===== src/rtl/snake_score_counter.sv =====
// Adds POINTS_PER_FOOD to a 4-digit BCD score one digit per cycle; score/high score update 6 cycles after an idle event.
// No backpressure: up to PEND_MAX events queue while an addition runs, further events are dropped and flagged.
module snake_score_counter #(
    parameter int SCORE_WIDTH     = 14,
    parameter int POINTS_PER_FOOD = 1,
    parameter int PEND_MAX        = 3
) (
    input  logic                   i_Clk,
    input  logic                   i_Rst_n,
    input  logic                   i_Eat,
    input  logic                   i_GameStart,
    input  logic                   i_GameOver,
    output logic [SCORE_WIDTH-1:0] o_Score,
    output logic [15:0]            o_ScoreBCD,
    output logic [SCORE_WIDTH-1:0] o_HighScore,
    output logic                   o_Busy,
    output logic                   o_Updated,
    output logic                   o_Dropped,
    output logic                   o_Saturated
);

    typedef enum logic [1:0] {S_IDLE, S_ADD, S_COMMIT} state_t;

    localparam logic [1:0] LP_PEND_MAX = PEND_MAX[1:0];
    localparam logic [3:0] LP_POINTS   = POINTS_PER_FOOD[3:0];

    state_t                 r_state;
    logic [1:0]             r_pend;
    logic [1:0]             r_k;
    logic                   r_carry;
    logic [3:0][3:0]        r_dig;
    logic [SCORE_WIDTH-1:0] r_score;
    logic [SCORE_WIDTH-1:0] r_high;
    logic [15:0]            r_bcd;
    logic                   r_upd;
    logic                   r_drop;
    logic                   r_sat;

    logic                   w_accept;
    logic                   w_start;
    logic [3:0]             w_addend;
    logic [4:0]             w_sum;
    logic                   w_cout;
    logic [3:0]             w_digit;
    logic [SCORE_WIDTH-1:0] w_bin;

    assign w_accept = i_Eat & ~i_GameOver & ~i_GameStart;
    assign w_start  = (r_state == S_IDLE) && (r_pend != 2'd0);

    // Points enter at the units digit only; higher digits see just the carry.
    assign w_addend = (r_k == 2'd0) ? LP_POINTS : 4'd0;
    assign w_sum    = {1'b0, r_dig[r_k]} + {1'b0, w_addend} + {4'd0, r_carry};
    assign w_cout   = (w_sum > 5'd9);
    assign w_digit  = w_cout ? (w_sum[3:0] - 4'd10) : w_sum[3:0];

    assign w_bin = SCORE_WIDTH'(r_dig[3]) * SCORE_WIDTH'(1000)
                 + SCORE_WIDTH'(r_dig[2]) * SCORE_WIDTH'(100)
                 + SCORE_WIDTH'(r_dig[1]) * SCORE_WIDTH'(10)
                 + SCORE_WIDTH'(r_dig[0]);

    always_ff @(posedge i_Clk or negedge i_Rst_n) begin
        if (!i_Rst_n) begin
            r_state <= S_IDLE;
            r_pend  <= 2'd0;
            r_k     <= 2'd0;
            r_carry <= 1'b0;
            r_dig   <= '0;
            r_score <= '0;
            r_high  <= '0;
            r_bcd   <= '0;
            r_upd   <= 1'b0;
            r_drop  <= 1'b0;
            r_sat   <= 1'b0;
        end else begin
            r_upd  <= 1'b0;
            r_drop <= 1'b0;
            if (i_GameStart) begin
                r_state <= S_IDLE;
                r_pend  <= 2'd0;
                r_k     <= 2'd0;
                r_carry <= 1'b0;
                r_dig   <= '0;
                r_score <= '0;
                r_bcd   <= '0;
                r_sat   <= 1'b0;
            end else begin
                if (w_accept && !w_start) begin
                    if (r_pend == LP_PEND_MAX) r_drop <= 1'b1;
                    else                       r_pend <= r_pend + 2'd1;
                end else if (!w_accept && w_start) begin
                    r_pend <= r_pend - 2'd1;
                end

                case (r_state)
                    S_IDLE: begin
                        if (w_start) begin
                            r_state <= S_ADD;
                            r_k     <= 2'd0;
                            r_carry <= 1'b0;
                        end
                    end
                    S_ADD: begin
                        r_dig[r_k] <= w_digit;
                        r_carry    <= w_cout;
                        r_k        <= r_k + 2'd1;
                        if (r_k == 2'd3) begin
                            r_state <= S_COMMIT;
                            // Overflow past 9999 clamps rather than wrapping.
                            if (w_cout) begin
                                r_dig <= 16'h9999;
                                r_sat <= 1'b1;
                            end
                        end
                    end
                    S_COMMIT: begin
                        r_bcd   <= r_dig;
                        r_score <= w_bin;
                        if (w_bin > r_high) r_high <= w_bin;
                        r_upd   <= 1'b1;
                        r_state <= S_IDLE;
                    end
                    default: r_state <= S_IDLE;
                endcase
            end
        end
    end

    assign o_Score     = r_score;
    assign o_ScoreBCD  = r_bcd;
    assign o_HighScore = r_high;
    assign o_Busy      = (r_state != S_IDLE) || (r_pend != 2'd0);
    assign o_Updated   = r_upd;
    assign o_Dropped   = r_drop;
    assign o_Saturated = r_sat;

endmodule


===== config.mk =====
export PLATFORM = ihp-sg13g2
export DESIGN_NAME = snake_score_counter
export DESIGN_NICKNAME = d
export VERILOG_FILES = /design/src/rtl/snake_score_counter.sv
export SDC_FILE = /design/constraint.sdc
export NUM_CORES = 1
export LEC_CHECK = 0
export BUFFER_PORTS_ARGS = -buffer_cell sg13g2_buf_2
export CORE_MARGIN = 20
export CORE_UTILIZATION = 40
export CTS_CLUSTER_DIAMETER = 80
export DETAILED_ROUTE_END_ITERATION = 12
export GPL_ROUTABILITY_DRIVEN = 0
export MAX_ROUTING_LAYER = Metal4
export SYNTH_ARGS = -nofsm -noshare
export SYNTH_HDL_FRONTEND = slang
export SYNTH_SLANG_ARGS = --single-unit

===== constraint.sdc =====
create_clock -name i_Clk -period 3 [get_ports i_Clk]
set_clock_uncertainty 0.05 [all_clocks]
set_input_delay 0.75 -clock i_Clk [delete_from_list [all_inputs] [get_ports i_Clk]]
set_output_delay 0.75 -clock i_Clk [all_outputs]
set_load 0.01 [all_outputs]

==> metrics.csv, run 1 <==
stage,metric,value,unit
critical_path,reg2reg_slack,0.13,ns
sta,min_period,2.87,ns
yosys,synthCells,641,
sta,fin_crit_sh,0.958,
status,violations,fanout limit,
sta,hold_ws,0.232,ns
die,ios,53,
die,rows,39,
critical_path,end_kind,flip-flop,
cts,clk_latency,0.30,ns
detailed_routing,routedWlPerCell,25.3,µm
die,taps,0,
sta,setup_viol,0,
grt,antenna_found_initial,0,
yosys,syn_area,9120,µm²
job,drv_cap,0,
hold_path,hold_path_class,reg -> reg,
layout,syn2layout_area_growth,22.0,%
grt,gr-total-overflow,0,
critical_path,crit_path_start_kind,flip-flop,
critical_path,worstPathArrival,3.00,ns
critical_path,critPathMaxStageDelay,0.21,ns
layout,multi_input_area,5090,µm²
die,die-height,191,µm
layout,diodes,0,
layout,final_net_count,789,
pwr,p_leak,0.755,µW
cts,postCtsHoldBufs,0,
critical_path,crit_path_top_delay_cell,dfrbpq_2,
yosys,synth_top_area_cell,dfrbpq_1,
cts,cts_buffer_depth,2,
yosys,yosysTopAreaCellShare,0.371,
status,status,"complete, but fails checks",
critical_path,crit_required,3.13,ns
sta,hold_viol_final,0,
die,fp.dieArea,36500,µm²
critical_path,critical_path_class,reg -> reg,
yosys,synth.area.top_cells,"dfrbpq_1 (37%), o21ai_1 (5.6%), a21oi_1 (4.5%)",
detailed_routing,viasPerCell,6.47,
critical_path,worst-path-buf-inv,4,
cts,clk_pin_slew,0.03,ns
grt,grt_max_degree,17,
pwr,p_total,2540,µW
cts,cts.sinks,69,
critical_path,critical_path.max_fanout,7,
die,start_util,0.411,
detailed_routing,finalWirelength,20100,µm
sta,max_slew_margin,0.831,
placement,place_inst,731,
cts,numCtsBuffers,17,
layout,drive_above_1_share,0.175,
yosys,synth_area_per_cell,14.2,µm²
pwr,p_per_area,228,nW/µm²
layout,final_area,11100,µm²
yosys,yosys_warnings,1,
layout,finalNonFillerCells,793,
detailed_routing,drc,0,
die,core,22200,µm²
yosys,ys_seq_area_frac,0.371,
pwr,max-vdd-ir-drop,3.31,mV
detailed_routing,firstDrtPassIters,4,
detailed_routing,drt_iter0_drc,282,
cts,cts_tree,built,
layout,postLayoutCoreUtil,0.501,
placement,io_buffers,52,
cts,htree_num_levels,4,
placement,post-dp-hpwl,15400,µm
grt,grt_usage,0.101,
sta,rsz0062_at_grt,yes,
sta,drv_fanout,1,
yosys,yosys_register_bits,69,
grt,grt_pass1_vias,4916,
yosys,synth_ff_type,dfrbpq_1,
sta,max_slew.worst_pin.slew,0.425,ns
grt,grt_pass1_wl,31200,µm
critical_path,cp_top_family,compound AO/OA/AOI/OAI gates,
detailed_routing,ant_nets,0,
placement,placed_cell_area,9780,µm²
yosys,synth_fp_nets,646,
die,fp.dieW,191,µm
layout,seq_area,3400,µm²
sta,slew_violations,0,
sta,timing.fmax,348,MHz
yosys,synth_cell_types,35,
detailed_routing,num_vias,5131,
layout,n_fill_cell,1310,
cts,root_buffer,buf_8,
critical_path,path_cells,"xnor2_1, xnor2_1, buf_8, mux2_2, a21o_1, a22oi_1, a21oi_2, nor4_2, a221oi_1, o21ai_1, buf_2, o21ai_1, buf_1, nor3_2, a21oi_2, nand2b_2, nor2_2, buf_8, mux2_1",
flip-flops by register name, summed over array words and instances (netlist names), 2 cells and up:
register,flops
o_HighScore,14
o_Score,14
o_ScoreBCD,15
r_dig,16
r_k,2
r_pend,2
r_state,2
what timing repair did:
action / in CTS / in global routing
resized for setup: 2 / 61
endpoints found under the setup margin: 10 / 12
setup buffers: 2 / 32
pin swaps: 3 / 52
worst paths after layout:
kind / depth (start not counted) / startpoint / end
worst max-delay path: 19 / r_dig[7] / o_HighScore[6]
worst min register to register: 2 / o_Score[3] / o_Score[3]
worst min-delay path: 2 / o_Score[3] / o_Score[3]
min in group asynchronous: 1 / i_Rst_n / o_ScoreBCD[4]
max in group asynchronous: 4 / i_Rst_n / o_HighScore[9]
worst max register to register: 19 / r_dig[7] / o_HighScore[6]
logic make-up (layout without fill, tap and decap cells):
family	count (synthesis)	after routing	share of synthesized area
AO/OA/AOI/OAI	173	173	0.197
XOR/XNOR	40	40	0.0637
buffers and inverters	100	252	0.0830
flip-flops	69	69	0.371
multiplexers	23	23	0.0545
AND/OR/NAND/NOR	236	236	0.231
per-layer routing:
metal   vias to the layer above  track usage  wire, µm
Metal1                     2578            -         -
Metal2                     2377        0.190     10800
Metal3                      176        0.111      8360
Metal4                        0            0       893
Metal5                        -            -         0
worst reg2reg max path: stages (launching register included):
cell,delay (ns)
dfrbpq_2,0.21
xnor2_1,0.12
xnor2_1,0.13
buf_8,0.11
mux2_2,0.20
a21o_1,0.13
a22oi_1,0.13
a21oi_2,0.10
nor4_2,0.19
a221oi_1,0.15
o21ai_1,0.16
buf_2,0.12
o21ai_1,0.13
buf_1,0.11
nor3_2,0.13
a21oi_2,0.06
nand2b_2,0.13
nor2_2,0.12
buf_8,0.12
mux2_1,0.16
Yosys cell counts, types with 10 or more instances:
cell and number:
xnor2_1 27, a21o_1 19, or2_1 10, xor2_1 13
nand3_1 14, a221oi_1 17, nor2_1 56, o21ai_1 56
nand2b_1 18, buf_2 12, a21oi_1 45, nor2b_1 14
and3_1 12, dfrbpq_1 69, a22oi_1 35, nor3_1 18
buf_1 31, nand2_1 50, and2_1 12, mux2_1 19
inv_1 50
stage by stage:
step | setup slack [ns] | setup TNS (ns)
finish | 0.127 | 0
global route | -0.0954 | -0.942
CTS | 0.000663 | 0
detailed placement | -0.0508 | -0.325
global placement | 0.0685 | 0
floorplan | 0.134 | 0
final cells by class:
class | count | share of cell area
clock buffer | 17 | 0.0674
clock inverter | 11 | 0.00538
inverter | 50 | 0.0245
multi-input combinational | 472 | 0.458
sequential | 69 | 0.306
timing repair buffer | 174 | 0.139
cell usage in the layout, fill, tap and decap left out, types with 5 or more instances in the layout:
master / count
a21o_1: 19
a21oi_1: 41
a21oi_2: 5
a221oi_1: 17
a22oi_1: 35
and2_1: 10
and3_1: 11
buf_1: 90
buf_16: 16
buf_2: 71
buf_4: 6
buf_8: 8
dfrbpq_1: 58
dfrbpq_2: 11
inv_1: 61
mux2_1: 16
nand2_1: 50
nand2b_1: 17
nand3_1: 14
nand3b_1: 5
nand4_1: 5
nor2_1: 55
nor2b_1: 12
nor3_1: 14
nor4_1: 5
nor4_2: 5
o21ai_1: 56
or2_1: 10
xnor2_1: 27
xor2_1: 13
report_power, final:
group          switching, µW  internal [µW]  total, µW
clock                    339            808       1150
combinational           65.9           47.2        113
sequential              13.6           1270       1280
total                    418           2120       2540
No activity file was read; power rests on OpenSTA's default activity.
==> inputs of run 2 (changes only) <==
--- a/config.mk
+++ b/config.mk
@@ -5,11 +5,11 @@
 export SDC_FILE = /design/constraint.sdc
 export NUM_CORES = 1
 export LEC_CHECK = 0
-export BUFFER_PORTS_ARGS = -buffer_cell sg13g2_buf_2
 export CORE_MARGIN = 20
 export CORE_UTILIZATION = 40
 export CTS_CLUSTER_DIAMETER = 80
 export DETAILED_ROUTE_END_ITERATION = 12
+export DONT_BUFFER_PORTS = 1
 export GPL_ROUTABILITY_DRIVEN = 0
 export MAX_ROUTING_LAYER = Metal4
 export SYNTH_ARGS = -nofsm -noshare
==> constraint.sdc (replaced) <==
create_clock -name i_Clk -period 2.9 [get_ports i_Clk]
set_clock_uncertainty 0.05 [all_clocks]
set_input_delay 0.725 -clock i_Clk [delete_from_list [all_inputs] [get_ports i_Clk]]
set_output_delay 0.725 -clock i_Clk [all_outputs]
set_load 0.01 [all_outputs]
==> run 2 against run 1 <==
Against the previous run:
- the flow finishes with violations (fanout limit, setup timing)
- sequential share of layout area grew 1.3 points
- sequential power up 4%
- critical path depth did not move
- power up 2.6%
- die area did not move
- final cell count is 5.0% lower
- first-iteration DRC count fell by 11%
- register-to-register slack worse by 0.16 ns
- hold slack improved by 0.033 ns
==> metrics.csv, run 2 (synthesized netlist as in run 1, its figures left out) <==
stage,metric,value,unit
sta,setup_viol,11,
critical_path,crit_path_start_kind,flip-flop,
layout,layout_commonest_cell,buf_1,
detailed_routing,num_vias,4950,
critical_path,critical_path_class,reg -> reg,
grt,grt_pass1_vias,4756,
cts,numCtsBuffers,17,
layout,n_fill_cell,1295,
critical_path,worstPathArrival,3.05,ns
cts,root_buffer,buf_8,
detailed_routing,drc,0,
sta,hold_ws,0.265,ns
sta,max_slew_margin,0.864,
detailed_routing,finalWirelength,19700,µm
pwr,p_int,2180,µW
cts,cts.sinks,69,
die,ios,53,
status,violations,"fanout limit, setup timing",
critical_path,crit_required,3.02,ns
status,status,"complete, but fails checks",
critical_path,end_kind,flip-flop,
die,taps,0,
cts,htree_num_levels,4,
grt,grt_usage,0.0989,
layout,final_net_count,749,
layout,largest_reg_flops,16,
cts,clk_latency,0.29,ns
detailed_routing,wl_metal2,10200,µm
cts,clk_pin_slew,0.03,ns
sta,max_slew.worst_pin.slew,0.342,ns
pwr,p_sw_frac,0.161,
cts,cts_buffer_depth,2,
layout,drive_above_1_share,0.0983,
critical_path,path_cells,"xnor2_1, xnor2_1, buf_2, mux2_2, buf_2, a221oi_1, xnor2_1, or2_1, a221oi_1, buf_2, o21ai_1, a221oi_1, buf_1, a21oi_1, o21ai_1, a221oi_1, nor2_2, buf_8, mux2_1",
placement,post-dp-hpwl,14800,µm
pwr,p_leak,0.786,µW
detailed_routing,routedWlPerCell,26.1,µm
detailed_routing,drt_iter0_drc,251,
cts,postCtsHoldBufs,0,
pwr,p_total,2600,µW
detailed_routing,wl_metal3,8620,µm
sta,timing.setup.tns,-0.248,ns
placement,io_buffers,0,
pwr,pwr-share-comb,0.032,
sta,timing.fmax,341,MHz
sta,hold_viol_final,0,
detailed_routing,firstDrtPassIters,4,
pwr,p_per_area,244,nW/µm²
sta,slew_violations,0,
die,rows,39,
layout,syn2layout_area_growth,16.9,%
job,drv_cap,0,
sta,fin_ws,-0.0290,ns
die,start_util,0.411,
die,fp.dieW,191,µm
placement,place_ws,-0.0585,ns
pwr,max-vdd-ir-drop,5.46,mV
grt,grt_max_degree,70,
detailed_routing,viasPerCell,6.57,
layout,top_register,r_dig,
cts,cts_tree,built,
layout,postLayoutCoreUtil,0.480,
sta,fin_crit_sh,1.01,
grt,grt_pass1_wl,30300,µm
layout,diodes,0,
die,core,22200,µm²
hold_path,hold_path_class,reg -> reg,
pwr,p_clk_frac,0.457,
grt,antenna_found_initial,0,
pwr,p_seq_frac,0.511,
detailed_routing,ant_nets,0,
critical_path,crit_path_top_delay_cell,a221oi_1,
die,fp.dieArea,36500,µm²
die,die-height,191,µm
layout,final_cell_mix,"buf_1 (103), dfrbpq_1 (62), inv_1 (61)",
critical_path,critPathMaxStageDelay,0.23,ns
critical_path,critical_path.max_fanout,5,
detailed_routing,route.metal4.wl,849,µm
critical_path,path_common_cell,a221oi_1,
pwr,power_switching,421,µW
grt,gr-total-overflow,0,
sta,drv_fanout,1,
sta,min_period,2.93,ns
sta,rsz0062_at_grt,yes,
[run 2: path summary, 6_finish.rpt]
check                      startpoint        endpoint  slack (ns)  cells past startpoint
max                          r_dig[5]  o_HighScore[0]       -0.03                     19
min                           r_carry         r_carry        0.26                      2
max reg2reg                  r_dig[5]  o_HighScore[0]       -0.03                     19
min reg2reg                   r_carry         r_carry        0.26                      2
max in group asynchronous     i_Rst_n  o_HighScore[8]        2.25                      0
min in group asynchronous     i_Rst_n      o_Score[0]        0.49                      0
[run 2: power groups by stage]
| stage | clock [µW] | sequential [µW] | combinational, µW |
|---|---|---|---|
| after floorplan | 0 | 1330 | 67.6 |
| final | 1190 | 1330 | 83.5 |
| after CTS | 1200 | 1330 | 80.8 |
| after global routing | 1240 | 1330 | 92.1 |
| after detailed placement | 0 | 1340 | 76.7 |
| after global placement | 0 | 1340 | 74.2 |
[run 2: metrics by stage]
step / cell area [µm²] / instances
after floorplan: 9120 / 641
after global placement: 9330 / 679
after detailed placement: 9330 / 679
after CTS: 10300 / 722
after global routing: 10700 / 753
final: 10700 / 753
[run 2: layout make-up]
class | count | area [µm²] | area share
Clock buffer | 17 | 749 | 0.0703
Clock inverter | 11 | 59.9 | 0.00562
Inverter | 50 | 272 | 0.0255
Multi-Input combinational cell | 472 | 5040 | 0.473
Sequential cell | 69 | 3390 | 0.318
Timing Repair Buffer | 134 | 1140 | 0.107
[run 2: worst max-delay path, delay by kind of cell (launching register included)]
family          cells  cell delay, ns
simple gates        2            0.27
mux                 2            0.35
compound gates      7            0.89
flops               1            0.21
buf+inv             5            0.59
xor+xnor            3            0.43
[run 2: layer usage]
| layer | share of wire | up-vias | track usage |
|---|---|---|---|
| Metal4 | 0.043 | 0 | 0.00235 |
| Metal5 | 0 | - | - |
| Metal3 | 0.44 | 145 | 0.112 |
| Metal1 | - | 2504 | - |
| Metal2 | 0.52 | 2301 | 0.179 |
[run 2: repair_timing]
item	CTS	global route
pin swaps	16	49
resized for setup	9	35
setup endpoints to repair	12	13
setup buffers	15	31
==> inputs of run 3 (changes only) <==
==> constraint.sdc (replaced) <==
create_clock -name i_Clk -period 2.5 [get_ports i_Clk]
set_clock_uncertainty 0.05 [all_clocks]
set_input_delay 0.625 -clock i_Clk [delete_from_list [all_inputs] [get_ports i_Clk]]
set_output_delay 0.625 -clock i_Clk [all_outputs]
set_load 0.01 [all_outputs]
==> run 3 against run 2 <==
Against the previous run:
- the flow still finishes with violations (fanout limit, setup timing)
- clock power rose by 18%
- wire length rose by 8.1%
- via count rose by 9.2%
- flip-flop and latch count did not move
- die area did not move
- critical path depth fell by 1
- final cell count rose by 12%
- non-clock buffer count rose by 87
- power rose by 17%
- first-iteration DRC count rose by 61%
- hold slack got worse by 0.0011 ns
- worst setup slack got worse by 0.43 ns
- highest routed layer unchanged
==> metrics.csv, run 3 (synthesized netlist as in run 1, its figures left out) <==
stage,metric,value,unit
grt,antenna_found_initial,0,
die,start_util,0.411,
critical_path,path_cells,"xnor2_1, buf_1, mux2_1, a221oi_1, nor4_2, xnor2_1, nor2b_1, a221oi_1, a221oi_1, buf_1, o21ai_1, a221oi_1, a21oi_1, o21ai_1, a221oi_1, nor2_2, buf_8, mux2_1",
sta,min_period,2.96,ns
critical_path,crit_path_start_kind,flip-flop,
cts,htree_num_levels,4,
placement,placed_cell_area,10100,µm²
pwr,p_sw_frac,0.162,
sta,max_slew_margin,0.816,
critical_path,crit_required,2.62,ns
layout,syn2layout_area_growth,23.6,%
grt,gr-total-overflow,0,
detailed_routing,num_vias,5404,
layout,layout_commonest_cell,buf_1,
critical_path,critPathMaxStageDelay,0.24,ns
layout,seq_area,3390,µm²
sta,timing.fmax,338,MHz
sta,fin_ws,-0.463,ns
placement,io_buffers,0,
job,drv_cap,0,
critical_path,path_common_cell,a221oi_1,
hold_path,hold_path_class,reg -> reg,
detailed_routing,drt_iter0_drc,405,
cts,clk_pin_slew,0.03,ns
cts,clk_latency,0.30,ns
grt,grt_pass1_vias,5070,
sta,timing.setup.tns,-5.46,ns
cts,numCtsBuffers,17,
layout,final_area,11300,µm²
layout,final_net_count,836,
grt,grt_usage,0.108,
critical_path,critical_path_class,reg -> reg,
detailed_routing,drc,0,
sta,rsz0062_at_grt,yes,
placement,place_inst,775,
layout,top_register,r_dig,
pwr,power_switching,494,µW
grt,grt_max_degree,70,
critical_path,worst-path-buf-inv,3,
pwr,p_seq_frac,0.506,
sta,hold_viol_final,0,
critical_path,cp_top_family,compound AO/OA/AOI/OAI gates,
sta,max_slew.worst_pin.slew,0.462,ns
die,rows,39,
critical_path,end_kind,flip-flop,
cts,root_buffer,buf_8,
cts,cts_tree,built,
detailed_routing,routedWlPerCell,25.2,µm
die,die-height,191,µm
detailed_routing,finalWirelength,21300,µm
sta,drv_fanout,1,
die,fp.dieW,191,µm
layout,multi_input_area,5020,µm²
die,core,22200,µm²
status,violations,"fanout limit, setup timing",
pwr,max-vdd-ir-drop,14.2,mV
detailed_routing,firstDrtPassIters,5,
cts,cts.sinks,69,
layout,finalNonFillerCells,844,
hold_path,min_delay_path_depth,2,
status,status,"complete, but fails checks",
sta,slew_violations,0,
layout,largest_reg_flops,16,
layout,drive_above_1_share,0.0841,
pwr,pwr-share-comb,0.034,
critical_path,worstPathArrival,3.08,ns
critical_path,critical_path.max_fanout,5,
layout,final_cell_mix,"buf_1 (189), dfrbpq_1 (63), inv_1 (61)",
detailed_routing,viasPerCell,6.40,
pwr,p_leak,0.752,µW
pwr,p_clk_frac,0.461,
die,fp.dieArea,36500,µm²
layout,n_fill_cell,1282,
grt,grt_pass1_wl,32800,µm
die,taps,0,
layout,diodes,0,
sta,fin_crit_sh,1.19,
critical_path,cp_num_cells,18,
critical_path,crit_path_top_delay_cell,a221oi_1,
sta,setup_viol,15,
cts,cts_buffer_depth,2,
cts,postCtsHoldBufs,0,
layout,postLayoutCoreUtil,0.507,
placement,post-dp-hpwl,16100,µm
detailed_routing,ant_nets,0,
die,ios,53,
pwr,p_int,2550,µW
sta,hold_ws,0.264,ns
pwr,p_per_area,270,nW/µm²
critical_path,r2r.worst_path.cells,18,
## run 3: layout make-up
| type | instances | share of cell area |
|---|---|---|
| multi-input cells | 472 | 0.445 |
| flip-flops and latches | 69 | 0.301 |
| clock inverters | 11 | 0.00531 |
| clock buffers | 21 | 0.0690 |
| inverters | 50 | 0.0241 |
| repair buffers | 221 | 0.156 |
## run 3: power by group through the flow
stage / logic (µW) / registers, µW / clock network, µW
floorplan: 78.2 / 1550 / 0
global placement: 92.0 / 1550 / 0
detailed placement: 96.1 / 1550 / 0
CTS: 100 / 1540 / 1420
global route: 113 / 1540 / 1470
finish: 103 / 1540 / 1400
## run 3: layer usage
metal / share of wire / routed length [µm] / global-route usage / up-vias
Metal5: 0 / 0 / - / -
Metal4: 0.066 / 1400 / 0.00358 / 0
Metal3: 0.41 / 8660 / 0.110 / 234
Metal2: 0.53 / 11200 / 0.209 / 2491
Metal1: - / - / - / 2679
## run 3: what timing repair did
item,4_1_cts,5_1_grt
setup buffers,40,9
resized for setup,12,11
pin swaps,19,29
setup endpoints to repair,14,16
## run 3: stage by stage
step | setup slack [ns] | total power [µW]
after floorplan | -0.307 | 1620
after global placement | -0.274 | 1650
after detailed placement | -0.383 | 1650
after CTS | -0.309 | 3060
after global routing | -0.614 | 3120
final | -0.463 | 3050
## run 3: final timing paths
path | slack (ns) | start | endpoint
min in group asynchronous | 0.38 | i_Rst_n | o_Score[0]
setup reg to reg | -0.46 | r_dig[5] | o_HighScore[2]
max in group asynchronous | 1.98 | i_Rst_n | o_HighScore[8]
setup / recovery | -0.46 | r_dig[5] | o_HighScore[2]
hold reg to reg | 0.26 | o_Score[12] | o_Score[12]
hold / removal | 0.26 | o_Score[12] | o_Score[12]
## run 3: worst min-delay path, stage by stage (launching register included)
cell,delay (ns)
dfrbpq_1,0.20
nand2_1,0.04
o21ai_1,0.04
